Note: the PDK is modified. The flow below ran on IHP SG13G2 with a modified .lib file, in which the cells' delays, pin capacitances and power were randomly rescaled. The results are therefore not those of the original IHP SG13G2. The other PDK files (.lef, .gds, wire RC) are unchanged.

$ cat config.mk
export PLATFORM = ihp-sg13g2
export DESIGN_NAME = td4_fetch
export DESIGN_NICKNAME = d
export VERILOG_FILES = /design/src/rtl/td4_fetch.sv
export SDC_FILE = /design/constraint.sdc
export NUM_CORES = 1
export LEC_CHECK = 0
export BUFFER_PORTS_ARGS = -buffer_cell sg13g2_buf_1
export CORE_ASPECT_RATIO = 0.9
export CORE_UTILIZATION = 50
export CTS_BUF_LIST = sg13g2_buf_16
export DETAILED_ROUTE_END_ITERATION = 12
export LIB_FILES = /design/modified/sg13g2_stdcell_typ_1p20V_25C.lib
export PLACE_DENSITY = 0.69
export SETUP_SLACK_MARGIN = 0.1
export SYNTH_ARGS = -nofsm -noshare
export SYNTH_HDL_FRONTEND = slang
export SYNTH_SLANG_ARGS = --single-unit
$ cat constraint.sdc
create_clock -name clk -period 2 [get_ports clk]
set_clock_uncertainty 0.2 [all_clocks]
set_input_delay 0.1 -clock clk [delete_from_list [all_inputs] [get_ports clk]]
set_output_delay 0.1 -clock clk [all_outputs]
set_load 0.02 [all_outputs]
$ cat src/rtl/td4_fetch.sv
// TD4 instruction fetch: 16x8 program store loaded word-by-word, then issued one instruction per cycle.
// Issue latency one cycle; load_ready is registered and high for all of LOAD, program words are dropped outside LOAD.
module td4_fetch #(
    parameter logic [3:0] RESET_PC = 4'h0
) (
    input  logic       clk,
    input  logic       rst_n,
    input  logic       load_en,
    input  logic       load_valid,
    input  logic [7:0] load_data,
    output logic       load_ready,
    input  logic       run,
    input  logic       carry_i,
    output logic [3:0] opcode,
    output logic [3:0] immediate,
    output logic [3:0] pc,
    output logic       instr_valid,
    output logic       halted
);

    typedef enum logic [1:0] {
        S_IDLE = 2'd0,
        S_LOAD = 2'd1,
        S_RUN  = 2'd2
    } state_t;

    localparam logic [3:0] OP_JNC = 4'b1110;
    localparam logic [3:0] OP_JMP = 4'b1111;

    state_t     r_state;
    state_t     w_state_nxt;
    logic [7:0] r_mem [16];
    logic [3:0] r_fpc;
    logic [3:0] r_laddr;
    logic       r_load_ready;
    logic [3:0] r_opcode;
    logic [3:0] r_immediate;
    logic [3:0] r_pc;
    logic       r_instr_valid;
    logic       r_halted;

    logic       w_wr;
    logic       w_issue;
    logic [7:0] w_word;
    logic [3:0] w_fpc_nxt;
    logic       w_self_jmp;

    assign w_word     = r_mem[r_fpc];
    assign w_self_jmp = (w_word[7:4] == OP_JMP) && (w_word[3:0] == r_fpc);

    always_comb begin
        w_state_nxt = r_state;
        w_wr        = 1'b0;
        w_issue     = 1'b0;
        case (r_state)
            S_IDLE: begin
                if (load_en) begin
                    w_state_nxt = S_LOAD;
                end else if (run) begin
                    w_state_nxt = S_RUN;
                end
            end
            S_LOAD: begin
                w_wr = load_valid & r_load_ready;
                // The last entry ends the load so laddr never wraps onto word 0.
                if ((w_wr && (r_laddr == 4'hF)) || !load_en) begin
                    w_state_nxt = S_IDLE;
                end
            end
            S_RUN: begin
                if (run) begin
                    w_issue = 1'b1;
                end else begin
                    w_state_nxt = S_IDLE;
                end
            end
            default: w_state_nxt = S_IDLE;
        endcase
    end

    always_comb begin
        w_fpc_nxt = r_fpc + 4'd1;
        if (w_word[7:4] == OP_JMP) begin
            w_fpc_nxt = w_word[3:0];
        end else if ((w_word[7:4] == OP_JNC) && !carry_i) begin
            w_fpc_nxt = w_word[3:0];
        end
    end

    always_ff @(posedge clk) begin
        if (!rst_n) begin
            r_state       <= S_IDLE;
            r_fpc         <= RESET_PC;
            r_laddr       <= 4'h0;
            r_load_ready  <= 1'b0;
            r_opcode      <= 4'h0;
            r_immediate   <= 4'h0;
            r_pc          <= RESET_PC;
            r_instr_valid <= 1'b0;
            r_halted      <= 1'b0;
            for (int i = 0; i < 16; i++) begin
                r_mem[i] <= 8'h00;
            end
        end else begin
            r_state       <= w_state_nxt;
            r_load_ready  <= (w_state_nxt == S_LOAD);
            r_instr_valid <= w_issue;
            r_halted      <= w_issue && w_self_jmp;
            if (w_wr) begin
                r_mem[r_laddr] <= load_data;
                r_laddr        <= r_laddr + 4'd1;
            end else if ((r_state == S_IDLE) && load_en) begin
                r_laddr <= 4'h0;
            end
            if (w_issue) begin
                r_opcode    <= w_word[7:4];
                r_immediate <= w_word[3:0];
                r_pc        <= r_fpc;
                r_fpc       <= w_fpc_nxt;
            end
        end
    end

    assign load_ready  = r_load_ready;
    assign opcode      = r_opcode;
    assign immediate   = r_immediate;
    assign pc          = r_pc;
    assign instr_valid = r_instr_valid;
    assign halted      = r_halted;

endmodule

$ cat ihp-sg13g2_excerpts/config.mk
# From ihp-sg13g2/config.mk (excerpt)
# The design's config.mk overrides what is set with ?=.
export DONT_USE_CELLS += \
sg13g2_lgcp_1 \
sg13g2_sighold \
sg13g2_slgcp_1 \
sg13g2_dfrbp_2
export IO_PLACER_V ?= Metal2
export IO_PLACER_H ?= Metal3
export MIN_ROUTING_LAYER    ?= Metal2
export MAX_ROUTING_LAYER    ?= Metal5
$ cat ihp-sg13g2_excerpts/tech.lef
# From ihp-sg13g2/lef/sg13g2_tech.lef (excerpt)
LAYER Metal2
  TYPE ROUTING ;
  DIRECTION VERTICAL ;
  PITCH 0.48 ;
  WIDTH 0.20 ;
END Metal2
LAYER Metal3
  TYPE ROUTING ;
  DIRECTION HORIZONTAL ;
  PITCH 0.42 ;
  WIDTH 0.20 ;
END Metal3
LAYER Metal4
  TYPE ROUTING ;
  DIRECTION VERTICAL ;
  PITCH 0.48 ;
  WIDTH 0.20 ;
END Metal4
LAYER Metal5
  TYPE ROUTING ;
  DIRECTION HORIZONTAL ;
  PITCH 0.42 ;
  WIDTH 0.20 ;
END Metal5
# From ihp-sg13g2/lef/sg13g2_stdcell.lef (excerpt)
SITE CoreSite
  CLASS CORE ;
  SIZE 0.48 BY 3.78 ;
END CoreSite
$ cat ihp-sg13g2_excerpts/setRC.tcl
# From ihp-sg13g2/setRC.tcl (excerpt)
# kohm/um and pF/um, for estimates until the routed wires are extracted.
set_layer_rc -layer Metal2 -resistance 2.53519E-03 -capacitance 1.69121E-04
set_layer_rc -layer Metal3 -resistance 1.54329E-03 -capacitance 1.82832E-04
set_layer_rc -layer Metal4 -resistance 6.31424E-04 -capacitance 1.66454E-04
set_layer_rc -layer Metal5 -resistance 6.84051E-04 -capacitance 8.57431E-05
set_wire_rc -signal -resistance 2.07259E-03 -capacitance 1.73072E-04
set_wire_rc -clock -resistance 2.48603E-03 -capacitance 1.44812E-04
$ cat ihp-sg13g2_excerpts/modified/cells.lib
/* modified .lib: these are not the original PDK's values */
/* Excerpt of the modified library that the flow read. Cells: for some kinds of gate, the type with
   the most instances after synthesis (run 1). It also covers part of the worst setup path after
   synthesis (run 1). Some of that path's arcs have their delay table, with only the index points
   near the path's slews and loads. Where several tables fit an arc's edges, the slowest sets its
   delay; tables that set no delay on this path are left out. The other tables are samples, cut to
   their first index points. Everything else is left out. */
/* /design/modified/sg13g2_stdcell_typ_1p20V_25C.lib (modified) */
library (sg13g2_stdcell_typ_1p20V_25C) {
  delay_model : table_lookup;
  capacitive_load_unit (1,pf);
  leakage_power_unit : "1pW";
  time_unit : "1ns";
  voltage_unit : "1V";
  nom_voltage : 1.2;
  power_lut_template (POWER_7x7ds1) {
    variable_1 : input_transition_time;
    variable_2 : total_output_net_capacitance;
  }
  lu_table_template (TIMING_DELAY_7x7ds1) {
    variable_1 : input_net_transition;
    variable_2 : total_output_net_capacitance;
  }
  power_lut_template (passive_POWER_7x1ds1) {
    variable_1 : input_transition_time;
  }
  cell (sg13g2_a21oi_1) {
    area : 9.072;
    cell_leakage_power : 112.187;
    pin (Y) {
      direction : "output";
      function : "!((A1*A2)+B1)";
      max_capacitance : 0.3;
    }
    pin (A1) {
      direction : "input";
      capacitance : 0.00289336;
    }
    pin (A2) {
      direction : "input";
      capacitance : 0.00292751;
    }
    pin (B1) {
      direction : "input";
      capacitance : 0.00276316;
    }
  }
  cell (sg13g2_a21oi_2) {
    area : 14.5152;
    pin (Y) {
      direction : "output";
      function : "!((A1*A2)+B1)";
      max_capacitance : 0.6;
      timing () {
        related_pin : "A2";
        timing_sense : negative_unate;
        timing_type : combinational;
        cell_rise (TIMING_DELAY_7x7ds1) {
          index_1 ("0.0186, 0.0966");
          index_2 ("0.001, 0.0468");
          values ( \
            "0.0637443, 0.232154", \
            "0.0981857, 0.27357" \
          );
        }
      }
    }
    pin (A1) {
      direction : "input";
      capacitance : 0.00558052;
    }
    pin (A2) {
      direction : "input";
      capacitance : 0.00583707;
    }
    pin (B1) {
      direction : "input";
      capacitance : 0.00541451;
    }
  }
  cell (sg13g2_a22oi_1) {
    area : 10.8486;
    pin (Y) {
      direction : "output";
      function : "!((A1*A2)+(B1*B2))";
      max_capacitance : 0.3;
      timing () {
        related_pin : "B1";
        timing_sense : negative_unate;
        timing_type : combinational;
        when : "(A1 * !A2)";
        cell_rise (TIMING_DELAY_7x7ds1) {
          index_1 ("0.0186, 0.0966");
          index_2 ("0.001, 0.0234, 0.039");
          values ( \
            "0.0712653, 0.236606, 0.349357", \
            "0.109492, 0.281534, 0.394634" \
          );
        }
        cell_fall (TIMING_DELAY_7x7ds1) {
          index_1 ("0.0186, 0.0966, 0.174");
          index_2 ("0.001, 0.0234, 0.039");
          values ( \
            "0.0491119, 0.165654, 0.245553", \
            "0.0813424, 0.212219, 0.293049", \
            "0.100937, 0.251695, 0.336298" \
          );
        }
      }
    }
    pin (A1) {
      direction : "input";
      capacitance : 0.00297947;
    }
    pin (A2) {
      direction : "input";
      capacitance : 0.00297186;
    }
    pin (B1) {
      direction : "input";
      capacitance : 0.00291636;
    }
    pin (B2) {
      direction : "input";
      capacitance : 0.00289477;
    }
  }
  cell (sg13g2_and2_1) {
    area : 9.072;
    cell_leakage_power : 233.937;
    pin (X) {
      direction : "output";
      function : "(A*B)";
      max_capacitance : 0.3;
      timing () {
        related_pin : "A";
        timing_sense : positive_unate;
        timing_type : combinational;
        cell_rise (TIMING_DELAY_7x7ds1) {
          index_1 ("0.0186, 0.0966, 0.174");
          index_2 ("0.001, 0.0234, 0.039");
          values ( \
            "0.08022, 0.163449, 0.21633", \
            "0.11917, 0.203576, 0.256365", \
            "0.144729, 0.230136, 0.283198" \
          );
        }
      }
    }
    pin (A) {
      direction : "input";
      capacitance : 0.00254256;
    }
    pin (B) {
      direction : "input";
      capacitance : 0.00253612;
    }
  }
  cell (sg13g2_buf_1) {
    area : 7.2576;
    cell_leakage_power : 182.023;
    pin (X) {
      direction : "output";
      function : "A";
      max_capacitance : 0.3;
    }
    pin (A) {
      direction : "input";
      capacitance : 0.00199178;
    }
  }
  cell (sg13g2_buf_16) {
    area : 45.36;
    pin (X) {
      direction : "output";
      function : "A";
      max_capacitance : 4.8;
      timing () {
        related_pin : "A";
        timing_sense : positive_unate;
        timing_type : combinational;
        cell_fall (TIMING_DELAY_7x7ds1) {
          index_1 ("0.0186, 0.0966");
          index_2 ("0.001, 0.3744");
          values ( \
            "0.0435548, 0.0893964", \
            "0.0691083, 0.115843" \
          );
        }
      }
    }
    pin (A) {
      direction : "input";
      capacitance : 0.0150039;
    }
  }
  cell (sg13g2_dfrbpq_1) {
    area : 48.9888;
    cell_leakage_power : 796.405;
    pin (Q) {
      direction : "output";
      function : "IQ";
      max_capacitance : 0.3;
      timing () {
        related_pin : "CLK";
        timing_sense : non_unate;
        timing_type : rising_edge;
        cell_fall (TIMING_DELAY_7x7ds1) {
          index_1 ("0.0186, 0.0966");
          index_2 ("0.001, 0.0234");
          values ( \
            "0.109542, 0.148474", \
            "0.136245, 0.175266" \
          );
        }
      }
    }
    pin (CLK) {
      direction : "input";
      capacitance : 0.00293586;
      internal_power () {
        rise_power (passive_POWER_7x1ds1) {
          index_1 ("0.0186, 0.0966, 0.174");
          values ( \
            "0.0122619, 0.0118332, 0.0118625" \
          );
        }
      }
    }
    pin (D) {
      direction : "input";
      capacitance : 0.0015048;
    }
    pin (RESET_B) {
      direction : "input";
      capacitance : 0.00539186;
    }
    ff (IQ,IQN) {
      clear : "RESET_B'";
      clocked_on : "CLK";
      next_state : "D";
    }
  }
  cell (sg13g2_inv_1) {
    area : 5.4432;
    cell_leakage_power : 91.3546;
    pin (Y) {
      direction : "output";
      function : "!(A)";
      max_capacitance : 0.3;
      timing () {
        related_pin : "A";
        timing_sense : negative_unate;
        timing_type : combinational;
        cell_rise (TIMING_DELAY_7x7ds1) {
          index_1 ("0.0186, 0.0966, 0.174");
          index_2 ("0.001, 0.0234");
          values ( \
            "0.0146009, 0.0602768", \
            "0.0282817, 0.0904391", \
            "0.0351161, 0.114331" \
          );
        }
      }
    }
    pin (A) {
      direction : "input";
      capacitance : 0.00235131;
    }
  }
  cell (sg13g2_mux2_1) {
    area : 18.144;
    cell_leakage_power : 369.509;
    pin (X) {
      direction : "output";
      function : "(!S*A0)+(S*A1)";
      max_capacitance : 0.3;
      timing () {
        related_pin : "S";
        timing_sense : positive_unate;
        timing_type : combinational;
        when : "(!A0 * A1)";
        cell_fall (TIMING_DELAY_7x7ds1) {
          index_1 ("0.174, 0.3294");
          index_2 ("0.001, 0.0234");
          values ( \
            "0.130157, 0.184788", \
            "0.157481, 0.21485" \
          );
        }
      }
      internal_power () {
        related_pin : "S";
        rise_power (POWER_7x7ds1) {
          index_1 ("0.0186, 0.0966");
          index_2 ("0.001, 0.0234, 0.039");
          values ( \
            "0.0172459, 0.017969, 0.0180213", \
            "0.0170723, 0.0177588, 0.0178697" \
          );
        }
      }
    }
    pin (A0) {
      direction : "input";
      capacitance : 0.00255811;
    }
    pin (A1) {
      direction : "input";
      capacitance : 0.00265384;
    }
    pin (S) {
      direction : "input";
      capacitance : 0.00464629;
    }
  }
  cell (sg13g2_nand2_1) {
    area : 7.2576;
    cell_leakage_power : 97.4947;
    pin (Y) {
      direction : "output";
      function : "!(A*B)";
      max_capacitance : 0.3;
      internal_power () {
        related_pin : "B";
        rise_power (POWER_7x7ds1) {
          index_1 ("0.0186, 0.0966");
          index_2 ("0.001, 0.0234");
          values ( \
            "0.00287722, 0.00309485", \
            "0.00265221, 0.00289405" \
          );
        }
      }
    }
    pin (A) {
      direction : "input";
      capacitance : 0.00308795;
    }
    pin (B) {
      direction : "input";
      capacitance : 0.00318659;
    }
  }
  cell (sg13g2_nand4_1) {
    area : 10.8864;
    pin (Y) {
      direction : "output";
      function : "!(A*B*C*D)";
      max_capacitance : 0.3;
      timing () {
        related_pin : "D";
        timing_sense : negative_unate;
        timing_type : combinational;
        cell_fall (TIMING_DELAY_7x7ds1) {
          index_1 ("0.0966, 0.174, 0.3294");
          index_2 ("0.001, 0.0234, 0.039");
          values ( \
            "0.138168, 0.368281, 0.524377", \
            "0.160655, 0.398064, 0.554843", \
            "0.193662, 0.449599, 0.61032" \
          );
        }
      }
    }
    pin (A) {
      direction : "input";
      capacitance : 0.003072;
    }
    pin (B) {
      direction : "input";
      capacitance : 0.00322106;
    }
    pin (C) {
      direction : "input";
      capacitance : 0.0032411;
    }
    pin (D) {
      direction : "input";
      capacitance : 0.00320929;
    }
  }
  cell (sg13g2_nor2_1) {
    area : 7.2576;
    cell_leakage_power : 166.676;
    pin (Y) {
      direction : "output";
      function : "!(A+B)";
      max_capacitance : 0.3;
      timing () {
        related_pin : "A";
        timing_sense : negative_unate;
        timing_type : combinational;
        cell_rise (TIMING_DELAY_7x7ds1) {
          index_1 ("0.0186, 0.0966");
          index_2 ("0.001, 0.0234, 0.039");
          values ( \
            "0.0494985, 0.204042, 0.309981", \
            "0.0774205, 0.240767, 0.347063" \
          );
        }
      }
    }
    pin (A) {
      direction : "input";
      capacitance : 0.00310149;
    }
    pin (B) {
      direction : "input";
      capacitance : 0.00297744;
    }
  }
  cell (sg13g2_o21ai_1) {
    area : 9.072;
    cell_leakage_power : 178.562;
    pin (Y) {
      direction : "output";
      function : "!((A1+A2)*B1)";
      max_capacitance : 0.3;
      timing () {
        related_pin : "A1";
        timing_sense : negative_unate;
        timing_type : combinational;
        cell_rise (TIMING_DELAY_7x7ds1) {
          index_1 ("0.0186, 0.0966, 0.174");
          index_2 ("0.001, 0.0234, 0.039");
          values ( \
            "0.0447838, 0.14983, 0.221759", \
            "0.0638834, 0.171541, 0.24366", \
            "0.0763023, 0.190123, 0.262505" \
          );
        }
      }
    }
    pin (A1) {
      direction : "input";
      capacitance : 0.0032704;
    }
    pin (A2) {
      direction : "input";
      capacitance : 0.00324038;
    }
    pin (B1) {
      direction : "input";
      capacitance : 0.00311334;
    }
  }
  cell (sg13g2_or2_1) {
    area : 9.072;
    cell_leakage_power : 209.109;
    pin (X) {
      direction : "output";
      function : "(A+B)";
      max_capacitance : 0.3;
      timing () {
        related_pin : "A";
        timing_sense : positive_unate;
        timing_type : combinational;
        cell_rise (TIMING_DELAY_7x7ds1) {
          index_1 ("0.0186, 0.0966");
          index_2 ("0.001, 0.0234, 0.039");
          values ( \
            "0.0580577, 0.126011, 0.170747", \
            "0.0963363, 0.164829, 0.209619" \
          );
        }
      }
    }
    pin (A) {
      direction : "input";
      capacitance : 0.00192563;
    }
    pin (B) {
      direction : "input";
      capacitance : 0.00179175;
    }
  }
  cell (sg13g2_tiehi) {
    area : 7.2576;
    cell_leakage_power : 96.9704;
    pin (L_HI) {
      direction : "output";
      function : "1";
    }
  }
  cell (sg13g2_xnor2_1) {
    area : 14.5152;
    cell_leakage_power : 208.401;
    pin (Y) {
      direction : "output";
      function : "!(A^B)";
      max_capacitance : 0.3;
      timing () {
        related_pin : "A";
        timing_sense : non_unate;
        timing_type : combinational;
        cell_rise (TIMING_DELAY_7x7ds1) {
          index_1 ("0.0186, 0.0966");
          index_2 ("0.001, 0.0234");
          values ( \
            "0.0598357, 0.205057", \
            "0.0901316, 0.240441" \
          );
        }
      }
    }
    pin (A) {
      direction : "input";
      capacitance : 0.00483474;
    }
    pin (B) {
      direction : "input";
      capacitance : 0.00437595;
    }
  }
}
# results with the modified .lib
# Word-level counts from Yosys, hierarchy flattened

Memory sizes are Yosys's and may differ from the RTL's. A register that Yosys moved wholly into a read port is not among the register bits.
Index checks and enable logic that the tools add are counted.

Flip-flop bits (word level): 25
Memories: 1
Logic and storage cells: 52
Bits of input ports: 14
Output and inout bits: 15
RAM bits: 128

Bitwise gates (word level): 1
$add $sub $neg: 2
Reductions and logical operators: 11
Multiplexer cells: 21
Equality and inequality tests: 7

Memory list:

| memory | depth | bits a word | rd ports | clocked after Yosys merged registers in | wr ports | line | text |
|---|---|---|---|---|---|---|---|
| r_mem  | 16    | 8           | 1        | 1                                       | 16       | 32   | `logic [7:0] r_mem [16];` |

Operator list:

| kind                                                | number |
|---|---|
| 2-to-1 mux 4 bit                                    | 7 |
| equality test 4 bit, second input constant          | 3 |
| adder 4 x 1 -> 4 bit, second input constant         | 2 |
| 2-to-1 mux 1 bit                                    | 8 |
| 2-to-1 mux 2 bit                                    | 4 |
| 2-to-1 mux 8 bit                                    | 1 |
| OR reduction 8 bit                                  | 1 |
| one-hot mux 2 bit (3 select lines)                  | 1 |
| logical AND 1 bit                                   | 5 |
| equality test 2 x 1 -> 1 bit, second input constant | 2 |
| equality test 4 bit                                 | 1 |
| equality test 2 bit, second input constant          | 1 |
| zero test 1 bit                                     | 2 |
| zero test 2 bit                                     | 1 |
| nonzero test 2 bit                                  | 1 |
| bitwise AND 1 bit                                   | 1 |
| logical OR 1 bit                                    | 1 |

# Depth between registers and ports, before layout

Gate-level depths: netlist (run 1).

Word-level depth: 7
Mapped depth: 9
Gate-level depth less buffers: 6

# Worst setup path after synthesis (run 1)

OpenSTA, ideal clock, no wires.

Kind: register to register
Start point: register (tool-made name)
End point: register (tool-made name)
Library setup time: 0.091 ns
Path slack: 0.566 ns
Path buffers: 2
Required time: 1.709 ns
Data arrival time: 1.143 ns
Cell stages (with the launch flop): 9
Clock period less this slack: 1.434 ns
Cell sequence: dfrbpq_1 buf_16 buf_16 mux4_1 a22oi_1 a22oi_1 nand4_1 mux2_1 a21oi_2

# The excerpt's cells in the synthesized netlist (run 1)

Cells by type:

| cell type                     | number | area of all instances (um^2) |
|---|---|---|
| nand2_1                       | 157    | 1139.4 |
| dfrbpq_1                      | 156    | 7642.3 |
| and2_1                        | 73     | 662.3 |
| mux2_1                        | 71     | 1288.2 |
| o21ai_1                       | 68     | 616.9 |
| buf_1                         | 65     | 471.7 |
| a21oi_1                       | 18     | 163.3 |
| nor2_1                        | 12     | 87.1 |
| a22oi_1                       | 11     | 119.3 |
| nand4_1                       | 5      | 54.4 |
| xnor2_1                       | 4      | 58.1 |
| inv_1                         | 3      | 16.3 |
| buf_16                        | 2      | 90.7 |
| or2_1                         | 2      | 18.1 |
| a21oi_2                       | 1      | 14.5 |
| tiehi                         | 1      | 7.3 |
| types not in the excerpt (15) | 82     | 1870.6 |
| all cells                     | 731    | 14320.6 |

# Slew, load and delay along the worst setup path after synthesis (run 1)

OpenSTA, ideal clock, no wires.

Kind: register to register
Clock arrival at the launching flip-flop: 0.0000 ns

Arc by arc:

| cell type | pins     | edges        | slew at the input (ns) | load capacitance (pF) | cell delay (ns) |
|---|---|---|---|---|---|
| dfrbpq_1  | CLK to Q | rise to fall | 0.0000                 | 0.0148                | 0.1271 |
| buf_16    | A to X   | fall to fall | 0.0383                 | 0.0424                | 0.0551 |
| buf_16    | A to X   | fall to fall | 0.0169                 | 0.0521                | 0.0493 |
| mux4_1    | S0 to X  | fall to rise | 0.0177                 | 0.0030                | 0.1480 |
| a22oi_1   | B1 to Y  | rise to fall | 0.0288                 | 0.0057                | 0.0782 |
| a22oi_1   | B1 to Y  | fall to rise | 0.0827                 | 0.0092                | 0.1654 |
| nand4_1   | D to Y   | rise to fall | 0.1530                 | 0.0137                | 0.2879 |
| mux2_1    | S to X   | fall to fall | 0.2381                 | 0.0058                | 0.1532 |
| a21oi_2   | A2 to Y  | fall to rise | 0.0354                 | 0.0030                | 0.0785 |

Data arrival time: 1.1426 ns
Required time: 1.7090 ns
Path slack: 0.5663 ns

# results with the modified .lib
==> results of run 1 <==
## flip-flops by register name (all words and copies together), names as in the netlist, named ones only
name         count
opcode           4
r_laddr          4
r_mem          128
r_fpc            4
pc               4
instr_valid      1
r_state          2
immediate        4
halted           1
## power groups by stage
| stage | clock [uW] | sequential [uW] | combinational [uW] |
|---|---|---|---|
| 6_report | 6860 | 4740 | 247 |
| 2_1_floorplan | 0 | 4750 | 183 |
| 4_1_cts | 6880 | 4740 | 242 |
| 5_1_grt | 7030 | 4740 | 269 |
| 3_3_place_gp | 0 | 4760 | 216 |
| 3_5_place_dp | 0 | 4760 | 219 |
## layout by cell type (no fill, tap or decap)
cell           synthesis  final
nand2_1              157    157
dfrbpq_1             156    156
tiehi                  1    156
buf_1                 65    112
and2_1                73     73
mux2_1                71     71
o21ai_1               68     68
buf_16                 2     49
mux4_1                35     35
a21oi_1               18     18
nor2_1                12     12
dlygate4sd3_1          0     12
a22oi_1               11     11
nor2b_1                8      8
nor2_2                 7      7
inv_1                  3      7
nand2b_1               6      6
nand3_1                5      5
nand4_1                5      5
nor3_1                 5      5
xnor2_1                4      4
nor3_2                 2      2
nor2b_2                2      2
or2_1                  2      2
and3_1                 2      2
nand3b_1               1      1
and4_1                 1      1
a21oi_2                1      1
xor2_1                 1      1
buf_2                  2      1
buf_4                  2      1
## repair_timing
action,in CTS,in global routing
hold buffers,12,0
endpoints found under the hold margin,79,0
setup buffers,0,0
## cell type report
cell class,instances,share of cell area
flip-flops and latches,156,0.424
multi-input cells,497,0.331
clock buffers,49,0.123
tie cells,156,0.0628
repair buffers,126,0.0572
clock inverters,4,0.00121
inverters,3,0.000905
## kinds of logic (layout without fill, tap and decap cells)
group | Yosys count | in the layout | synth area share
mux | 106 | 106 | 0.183
simple gates | 288 | 288 | 0.165
buf+inv | 77 | 182 | 0.0487
compound gates | 98 | 98 | 0.0638
other cells | 1 | 156 | 0.000507
flops | 156 | 156 | 0.534
xor+xnor | 5 | 5 | 0.00507
## per-layer routing
| metal | vias up | track usage |
|---|---|---|
| Metal1 | 2998 | - |
| Metal4 | 0 | 0.00188 |
| Metal3 | 138 | 0.129 |
| Metal2 | 2580 | 0.221 |
| Metal5 | - | 0 |
## synth_stat cells, drive strengths merged
| master | n |
|---|---|
| mux4 | 35 |
| and4 | 1 |
| xnor2 | 4 |
| nand3 | 5 |
| nor3 | 7 |
| o21ai | 68 |
| buf | 74 |
| dfrbpq | 156 |
| nor2b | 10 |
| or2 | 2 |
| a21oi | 19 |
| xor2 | 1 |
| mux2 | 71 |
| tiehi | 1 |
| inv | 3 |
| nand4 | 5 |
| nand2 | 157 |
| a22oi | 11 |
| and3 | 2 |
| nand2b | 6 |
| and2 | 73 |
| nand3b | 1 |
| nor2 | 19 |
## stage by stage
stage	setup WS, ps	instances	util
global route	108	991	0.638
floorplan	566	886	-
finish	229	991	0.638
global placement	292	926	0.552
CTS	225	991	0.638
detailed placement	238	926	0.552
## worst register-to-register path, delay by kind of cell (launching register included)
kind | cells | stage delay [ps]
and+or+nand+nor | 1 | 310
buffers and inverters | 1 | 170
DFF | 1 | 210
muxes | 1 | 160
AOI/OAI and AO/OA | 4 | 620
## worst paths after layout
path | from | end | slack, ps | cells after the start
hold / removal | r_mem[13][0] | r_mem[13][0] | 20 | 2
setup reg to reg | register | register | 230 | 7
setup / recovery | register | register | 230 | 7
hold reg to reg | r_mem[13][0] | r_mem[13][0] | 20 | 2
==> summary.md, run 1 <==
| Metric | Value |
|---|---|
| Tightest hold margin | between 15 and 20 ps |
| Period minus WS final | between 1500 and 2000 ps |
| Pin count of the biggest net entering global routing | 17 |
| IO Pins | 29 |
| LEAKAGE | between 1 and 1.5 uW |
| Routed WL | roughly 26000 um |
| CTS buffer count | 49 |
| Worst path arrival time | around 1600 ps |
| Die Span Y | ~200 um |
| DR WL/cell | 26.2 um |
| Slew @ Worst Pin | ~280 ps |
| FILL cells | 1372 |
| Die X | ~210 um |
| # resized after CTS | 0 |
| Crit path launch type | register |
| Iter 0 DRT Violations | ~290 |
| Site Rows | 42 |
| Sequential element share of the synthesized area | 0.534 |
| Largest cells by area after synthesis | dfrbpq_1 53%, mux4_1 9.3%, mux2_1 9.0% |
| Critical-path cell list | buf_1 > mux4_1 > a22oi_1 > a22oi_1 > and4_1 > a22oi_1 > a21oi_1 |
| Power, Total | between 10000 and 15000 uW |
| Fraction of layout cells with a size suffix above 1 | 0.0636 |
| Critical path buffer and inverter count | 1 |
| Clk pin slew, worst setup/hold paths | around 10 ps |
| Mapped Cells | roughly 730 |
| Internal power | 10500 uW |
| Top Metal Used | Metal4 |
| Num tapcells | 0 |
| Initial antenna violation count | 0 |
| Storage element area | between 0.007 and 0.008 sq mm |
| Critical-path top delay cell | and4_1 |
| Clk root buf | buf_16 |
| Status | finished with violations |
| Pwr/cell area | around 660 mW/mm^2 |
| Die area | ~0.042 sq mm |
| Final setup vio count | 0 |
| Port bufs | 28 |
| Reg power frac | 0.400 |
| Hold Path Class | register to register |
| Comb pwr share | 0.021 |
| Sw Ratio | 0.112 |
| Proportion of netlist area held by the largest area contributor | 0.534 |
| GRT Util Overall | 0.0857 |
| Via count | ~5700 |
| Routed vias/inst | ~5.8 |
| Critical path's largest stage delay | a little over 300 ps |
| Post-DRT Antenna Nets | 0 |
| GRT overflow | 0 |
| Final GP Congestion | about 0.48 |
| Fmax | 565 MHz |
| Vias in the first global route | ~6000 |
| Yosys warnings | 1 |
| Crit path kind | register to register |
| Largest area contributor in the netlist | dfrbpq_1 |
| Syn Std Cell Area | around 0.014 sq mm |
| Pins Over Slew Limit | 0 |
| DP Area | 0.0156 sq mm |
| Fin Setup TNS | 0 ps |
| Psw | ~1300 uW |
| Clock Path Buffers | 3 |
| Core area | between 0.02 and 0.03 sq mm |
| Most frequent CP cell | a22oi_1 |
| Antenna cells | 0 |
| Failing checks | max-fanout violations |
| Residual DRC count | 0 |
| Post-synthesis cell type count | 31 |
| Crit Path Max Fanout | 6 |
| DR WL Metal3 | 10600 um |
| Tcrit/Tclk final | 0.885 |
| Clock network power share | 0.579 |
| CTS tree | built |
| First-pass GRT wire length | 41400 um |
| RSZ-0062 raised after global routing | false |
| Max-fanout violation count | 1 |
| Slew HR | 0.887 |
| Worst-Skew Late Latency | approximately 180 ps |
| DRT Pass-1 Iters | 4 |
| Peak VDD IR | around 13 mV |
| Area Growth Syn to Fin | 26.0% |
| Crit path required time | 1870 ps |
| Fin area | ~0.018 sq mm |
| Flop and latch count out of synthesis | 156 |
| Metal4 Routed Length | ~1100 um |
| Area of the multi-input gates | between 0.005 and 0.006 sq mm |
| H-tree level count | 5 |
| Starting Density | 0.507 |
| HPWL after DPL | around 19000 um |
| Nets | 1003 |
| Max-cap viol count | 0 |
| Endpoint class of the critical path | register |
| Delay-heaviest family, CP | compound AO/OA/AOI/OAI gates |
| Hold Violations, Final | 0 |
| WL Metal2 | 14200 um |
| CTS sink cnt | 156 |
| Syn_area_per_cell | approximately 20 sq um |
No activity file was read; power rests on OpenSTA's default activity.
==> run 2, diff against run 1 <==
--- a/config.mk
+++ b/config.mk
@@ -5,6 +5,7 @@
 export SDC_FILE = /design/constraint.sdc
 export NUM_CORES = 1
 export LEC_CHECK = 0
+export ABC_AREA = 1
 export BUFFER_PORTS_ARGS = -buffer_cell sg13g2_buf_1
 export CORE_ASPECT_RATIO = 0.9
 export CORE_UTILIZATION = 50
# results with the modified .lib
==> summary.md, run 2 <==
| Metric | Value |
|---|---|
| Status | finished with violations |
| Failing checks | negative hold slack, max-fanout violations |
| DR WL/cell | between 20 and 25 um |
| Post-route non-filler standard cell count | around 1300 |
| Fraction of layout cells with a size suffix above 1 | 0.0564 |
| Critical-path cell list | dlygate4sd3_1 > buf_1 > nand3_1 > nor2_2 > nand2_2 > nor2b_1 > nand2b_1 > o21ai_1 |
| Crit path launch type | input pin |
| Compound-cell area share of the yosys netlist | 0.206 |
| Critical-path top delay cell | nand2_2 |
| Pins Over Slew Limit | 0 |
| Post-synthesis cell type count | 23 |
| First-pass GRT wire length | 46900 um |
| Via count | 6910 |
| Yosys warnings | 1 |
| HPWL after DPL | between 20000 and 25000 um |
| Worst path arrival time | roughly 1700 ps |
| RSZ-0062 raised after global routing | false |
| Crit path required time | around 1900 ps |
| Clk pin slew, worst setup/hold paths | 10 ps |
| Hold Violations, Final | 1 |
| Syn Std Cell Area | roughly 0.014 sq mm |
| Proportion of netlist area held by the largest area contributor | 0.531 |
| Delay-heaviest family, CP | simple AND/OR/NAND/NOR gates |
| Final GP Congestion | between 0.4 and 0.5 |
| Routed vias/inst | 5.49 |
| Mux cell area share after synthesis | 0 |
| Residual DRC count | 0 |
| Port bufs | 28 |
| XOR/XNOR Fraction of Synth Area | 0.00403 |
| Tcrit/Tclk final | 0.893 |
| Crit path kind | input pin to register |
| Die area | between 0.04 and 0.05 sq mm |
| Period minus WS final | around 1800 ps |
| Endpoint class of the critical path | register |
| Site Rows | 42 |
| Num tapcells | 0 |
| Largest area contributor in the netlist | dfrbpq_1 |
| Top reg by flops | r_mem |
| IO Pins | 29 |
| Post-DRT Antenna Nets | 0 |
| Iter 0 DRT Violations | approximately 380 |
| Initial antenna violation count | 0 |
| Crit Path Max Fanout | 8 |
| Sequential element share of the synthesized area | 0.531 |
| Slew @ Worst Pin | approximately 350 ps |
| Syn_area_per_cell | between 10 and 15 sq um |
| Largest cells by area after synthesis | dfrbpq_1 53%, o21ai_1 18%, nand2_1 7.2% |
| H-tree level count | 5 |
| CTS tree | built |
| Nets | between 1000 and 1500 |
| CTS sink cnt | approximately 160 |
| Starting Density | 0.508 |
| Die X | roughly 210 um |
| Worst-Skew Late Latency | around 180 ps |
| Routed WL | roughly 30000 um |
| Max reg flops | 128 |
| Mapped Cells | 1013 |
| Combinational family with the most area after synthesis | compound AO/OA/AOI/OAI gates |
| Fmax | 560 MHz |
| Pwr/cell area | 657 mW/mm^2 |
| Clock Path Buffers | 3 |
| Simple-gate share of the synthesized area | 0.145 |
| Final setup vio count | 0 |
| DRT Pass-1 Iters | 5 |
| Die Span Y | slightly below 200 um |
| Fin Setup TNS | 0 ps |
| GRT overflow | 0 |
| Core area | between 0.02 and 0.03 sq mm |
| Commonest non-fill, non-tap cells in the layout | 282 x o21ai_1, 192 x inv_1, 156 x dfrbpq_1, 156 x tiehi, 142 x nand2_1 |
| Area Growth Syn to Fin | 25.4% |
| Max-cap viol count | 0 |
| Vias in the first global route | 6892 |
| Clk root buf | buf_16 |
| Antenna cells | 0 |
| Pin count of the biggest net entering global routing | 17 |
| Top-count cell post-synth | o21ai_1 |
| Tightest hold margin | -0.381 ps |
| Commonest non-fill, non-tap cell in the layout | o21ai_1 |
| CTS buffer count | roughly 50 |
| Hold Path Class | register to register |
| LEAKAGE | between 1 and 1.5 uW |
| Slew HR | 0.862 |
| Peak VDD IR | between 10 and 15 mV |
| Post-Place Cells | approximately 1200 |
| Critical path buffer and inverter count | 2 |
| Commonest cells post-synth | 282 x o21ai_1, 188 x inv_1, 156 x dfrbpq_1 |
| Prevailing post-synth register cell | dfrbpq_1 |
| Flop and latch count out of synthesis | 156 |
| GRT Util Overall | 0.0977 |
| Critical path's largest stage delay | between 300 and 400 ps |
| Max-fanout violation count | 1 |
-- run 2: cell count changes after synthesis, moves of 15 or more --
cell,change
inv_1,+185
nand2_1,-15
and2_1,-72
buf_2,+16
a21oi_1,+18
nor2_1,+60
mux2_1,-71
buf_1,-20
o21ai_1,+214
mux4_1,-35
-- run 2: area by class of cell --
cell class	count	area (sq um)
Clock buffer	49	2220
Clock inverter	4	21.8
Fill cell	1456	10300
Inverter	189	1040
Multi-Input combinational cell	598	5120
Sequential cell	156	7640
Tie cell	156	1130
Timing Repair Buffer	107	878
-- run 2: repair_timing --
item,4_1_cts,5_1_grt
endpoints found under the hold margin,11,2
hold buffers,9,1
setup endpoints to repair,0,13
setup buffers,0,5
gates resized for setup,0,1
-- run 2: through the flow --
| stage | setup slack [ps] | instance area [sq um] | total power, uW | utilization |
|---|---|---|---|---|
| 2_1_floorplan | 596 | 15500 | 4930 | - |
| 3_3_place_gp | 241 | 15600 | 4990 | 0.550 |
| 3_5_place_dp | 209 | 15600 | 4990 | 0.550 |
| 4_1_cts | 195 | 18000 | 11900 | 0.635 |
| 5_1_grt | 113 | 18100 | 12000 | 0.637 |
| 6_report | 214 | 18100 | 11900 | 0.637 |
-- run 2: power by group --
group | total [uW] | internal [uW] | switching (uW)
clock network | 6870 | 5660 | 1210
registers | 4740 | 4730 | 6.28
logic | 253 | 79.9 | 173
-- run 2: kinds of logic (layout without fill, tap and decap cells) --
kind of cell              after synthesis  count (layout)
DFF                                   156             156
and+or+nand+nor                       270             270
xor gates and xnor gates                4               4
buffers and inverters                 258             349
AOI/OAI and AO/OA                     324             324
other                                   1             156
-- run 2: path summary, 6_finish.rpt --
kind                                      to          from  cells after the start  slack (ps)
worst max-delay path            r_mem[10][1]    load_valid                      8         210
worst min-delay path            r_mem[14][4]  r_mem[14][4]                      2        -0.4
worst max register to register        halted      register                     10         270
worst min register to register  r_mem[14][4]  r_mem[14][4]                      2        -0.4
-- run 2: worst min-delay path: stages, from the launching register on --
cell	delay [ps]
dfrbpq_1	110
inv_1	30
o21ai_1	40
-- run 2: routing by layer --
layer   wire length, um  track usage  share of wire  vias to the layer above
Metal1                -            -              -                     3642
Metal2            15200        0.228           0.50                     3070
Metal3            13800        0.165           0.46                      196
Metal4             1330      0.00259          0.044                        2
Metal5                7            0        0.00023                        -
==> run 3, diff against run 2 <==
--- a/config.mk
+++ b/config.mk
@@ -8,11 +8,11 @@
 export ABC_AREA = 1
 export BUFFER_PORTS_ARGS = -buffer_cell sg13g2_buf_1
 export CORE_ASPECT_RATIO = 0.9
-export CORE_UTILIZATION = 50
+export CORE_UTILIZATION = 61
 export CTS_BUF_LIST = sg13g2_buf_16
 export DETAILED_ROUTE_END_ITERATION = 12
 export LIB_FILES = /design/modified/sg13g2_stdcell_typ_1p20V_25C.lib
-export PLACE_DENSITY = 0.69
+export PLACE_DENSITY = 0.92
 export SETUP_SLACK_MARGIN = 0.1
 export SYNTH_ARGS = -nofsm -noshare
 export SYNTH_HDL_FRONTEND = slang
# results with the modified .lib
==> summary.md, run 3 (synthesized netlist as in run 2, its figures left out) <==
| Metric | Value |
|---|---|
| First-pass GRT wire length | between 50000 and 60000 um |
| Port bufs | 28 |
| RSZ-0062 raised after global routing | false |
| Area Growth Syn to Fin | 25.4% |
| Commonest non-fill, non-tap cells in the layout | 282 x o21ai_1, 191 x inv_1, 156 x dfrbpq_1, 156 x tiehi, 142 x nand2_1 |
| HPWL after DPL | about 22000 um |
| DRT Pass-1 Iters | 5 |
| Nets | about 1300 |
| IO Pins | 29 |
| Crit path kind | register to register |
| Pwr/cell area | 660 mW/mm^2 |
| CTS tree | built |
| GRT Util Overall | 0.130 |
| Most frequent CP cell | o21ai_1 |
| Antenna cells | 0 |
| Tcrit/Tclk final | 0.914 |
| Worst-Skew Late Latency | 180 ps |
| Post-Place Cells | between 1000 and 1500 |
| CTS sink cnt | 156 |
| Delay-heaviest family, CP | compound AO/OA/AOI/OAI gates |
| Worst path arrival time | 1710 ps |
| Die X | approximately 200 um |
| Top reg by flops | r_mem |
| Metal4 Routed Length | between 4000 and 5000 um |
| Iter 0 DRT Violations | approximately 940 |
| Stages on the worst setup path | 16 |
| H-tree level count | 5 |
| Hold Violations, Final | 0 |
| Clk pin slew, worst setup/hold paths | approximately 20 ps |
| Slew @ Worst Pin | 401 ps |
| Pins Over Slew Limit | 0 |
| Pin count of the biggest net entering global routing | 17 |
| Worst hold stages | 2 |
| Crit path launch type | register |
| Slew HR | 0.840 |
| LEAKAGE | about 0.76 uW |
| Final setup vio count | 0 |
| Routed vias/inst | 6.29 |
| Starting Density | 0.622 |
| Site Rows | 38 |
| Peak VDD IR | 11.4 mV |
| Clk root buf | buf_16 |
| Critical path's largest stage delay | 180 ps |
| Vias in the first global route | ~7500 |
| Core area | about 0.023 sq mm |
| Critical path buffer and inverter count | 6 |
| DR WL/cell | approximately 28 um |
| Critical-path top delay cell | dfrbpq_1 |
| Max reg flops | about 130 |
| Post-route non-filler standard cell count | 1258 |
| Initial antenna violation count | 0 |
| Routed WL | about 35000 um |
| Num tapcells | 0 |
| Die area | ~0.036 sq mm |
| Die Span Y | between 150 and 200 um |
| GRT overflow | 0 |
| Crit path required time | 1880 ps |
| CTS buffer count | 49 |
| Fin Setup TNS | 0 ps |
| R2r worst-path depth | 16 |
| Max-cap viol count | 0 |
| Clock Path Buffers | 3 |
| Period minus WS final | about 1800 ps |
| WL Metal2 | 16700 um |
| Final GP Congestion | 0.496 |
| Critical-path cell list | inv_1 > buf_2 > buf_1 > o21ai_1 > o21ai_1 > nor2_1 > o21ai_1 > inv_1 > o21ai_1 > nor2_1 > o21ai_1 > o21ai_1 > inv_1 > o21ai_1 > inv_1 > nor2b_1 |
| Failing checks | max-fanout violations |
| Fraction of layout cells with a size suffix above 1 | 0.0564 |
| Hold Path Class | register to register |
| Commonest non-fill, non-tap cell in the layout | o21ai_1 |
| DR WL Metal3 | approximately 14000 um |
| Via count | a little under 8000 |
| Status | finished with violations |
| Residual DRC count | 0 |
| Endpoint class of the critical path | register |
| Max-fanout violation count | 1 |
| Post-DRT Antenna Nets | 0 |
| Crit Path Max Fanout | 8 |
| Fmax | roughly 550 MHz |
-- run 3: cell types whose count changed in the layout (fill, tap and decap cells not counted), sizes merged --
cell and delta:
buf -3, dlygate4sd3 +2
-- run 3: routing by layer --
| layer | GRT usage | vias to the layer above | share of wire |
|---|---|---|---|
| Metal5 | 0 | - | 0.0027 |
| Metal3 | 0.181 | 648 | 0.40 |
| Metal2 | 0.338 | 3614 | 0.48 |
| Metal4 | 0.0199 | 17 | 0.12 |
| Metal1 | - | 3631 | - |
-- run 3: worst reg2reg max path, stage delays in order (launching register included) --
cell and delay (ps):
dfrbpq_1 180, inv_1 110, buf_2 110, buf_1 100, o21ai_1 50, o21ai_1 70, nor2_1 170, o21ai_1 90
inv_1 30, o21ai_1 40, nor2_1 120, o21ai_1 120, o21ai_1 50, inv_1 40, o21ai_1 90, inv_1 40
nor2b_1 110
-- run 3: worst paths after layout --
kind	slack, ps	startpoint	endpoint
max	170	register	r_fpc[2]
min	2	r_mem[9][3]	r_mem[9][3]
min reg2reg	2	r_mem[9][3]	r_mem[9][3]
max reg2reg	170	register	r_fpc[2]
-- run 3: metrics by stage --
stage / utilization / hold slack (ps) / instance area (sq um) / power [uW] / setup WS [ps]
after floorplan: - / -12.1 / 15500 / 4930 / 596
after global placement: 0.673 / -4.51 / 15600 / 4980 / 342
after detailed placement: 0.673 / -2.34 / 15600 / 4980 / 333
after CTS: 0.778 / 2.05 / 18000 / 11900 / 180
after global routing: 0.780 / 8.40 / 18100 / 12100 / 91.9
final: 0.780 / 1.51 / 18100 / 11900 / 172
-- run 3: power by group --
part	switching (uW)	total (uW)	internal [uW]
registers	6.73	4740	4730
logic	182	265	82.3
clock network	1250	6910	5660
-- run 3: area by class of cell --
class	instances	area, sq um
repair buffers	106	884
tie cells	156	1130
fillers	832	5110
clock inverters	4	21.8
inverters	189	1040
flip-flops and latches	156	7640
clock buffers	49	2220
multi-input cells	598	5110
-- run 3: timing repair --
action | CTS | global route
hold buffers | 12 | 0
hold endpoints to repair | 30 | 0
setup endpoints to repair | 0 | 4
setup buffers | 0 | 4
gates resized for setup | 0 | 2
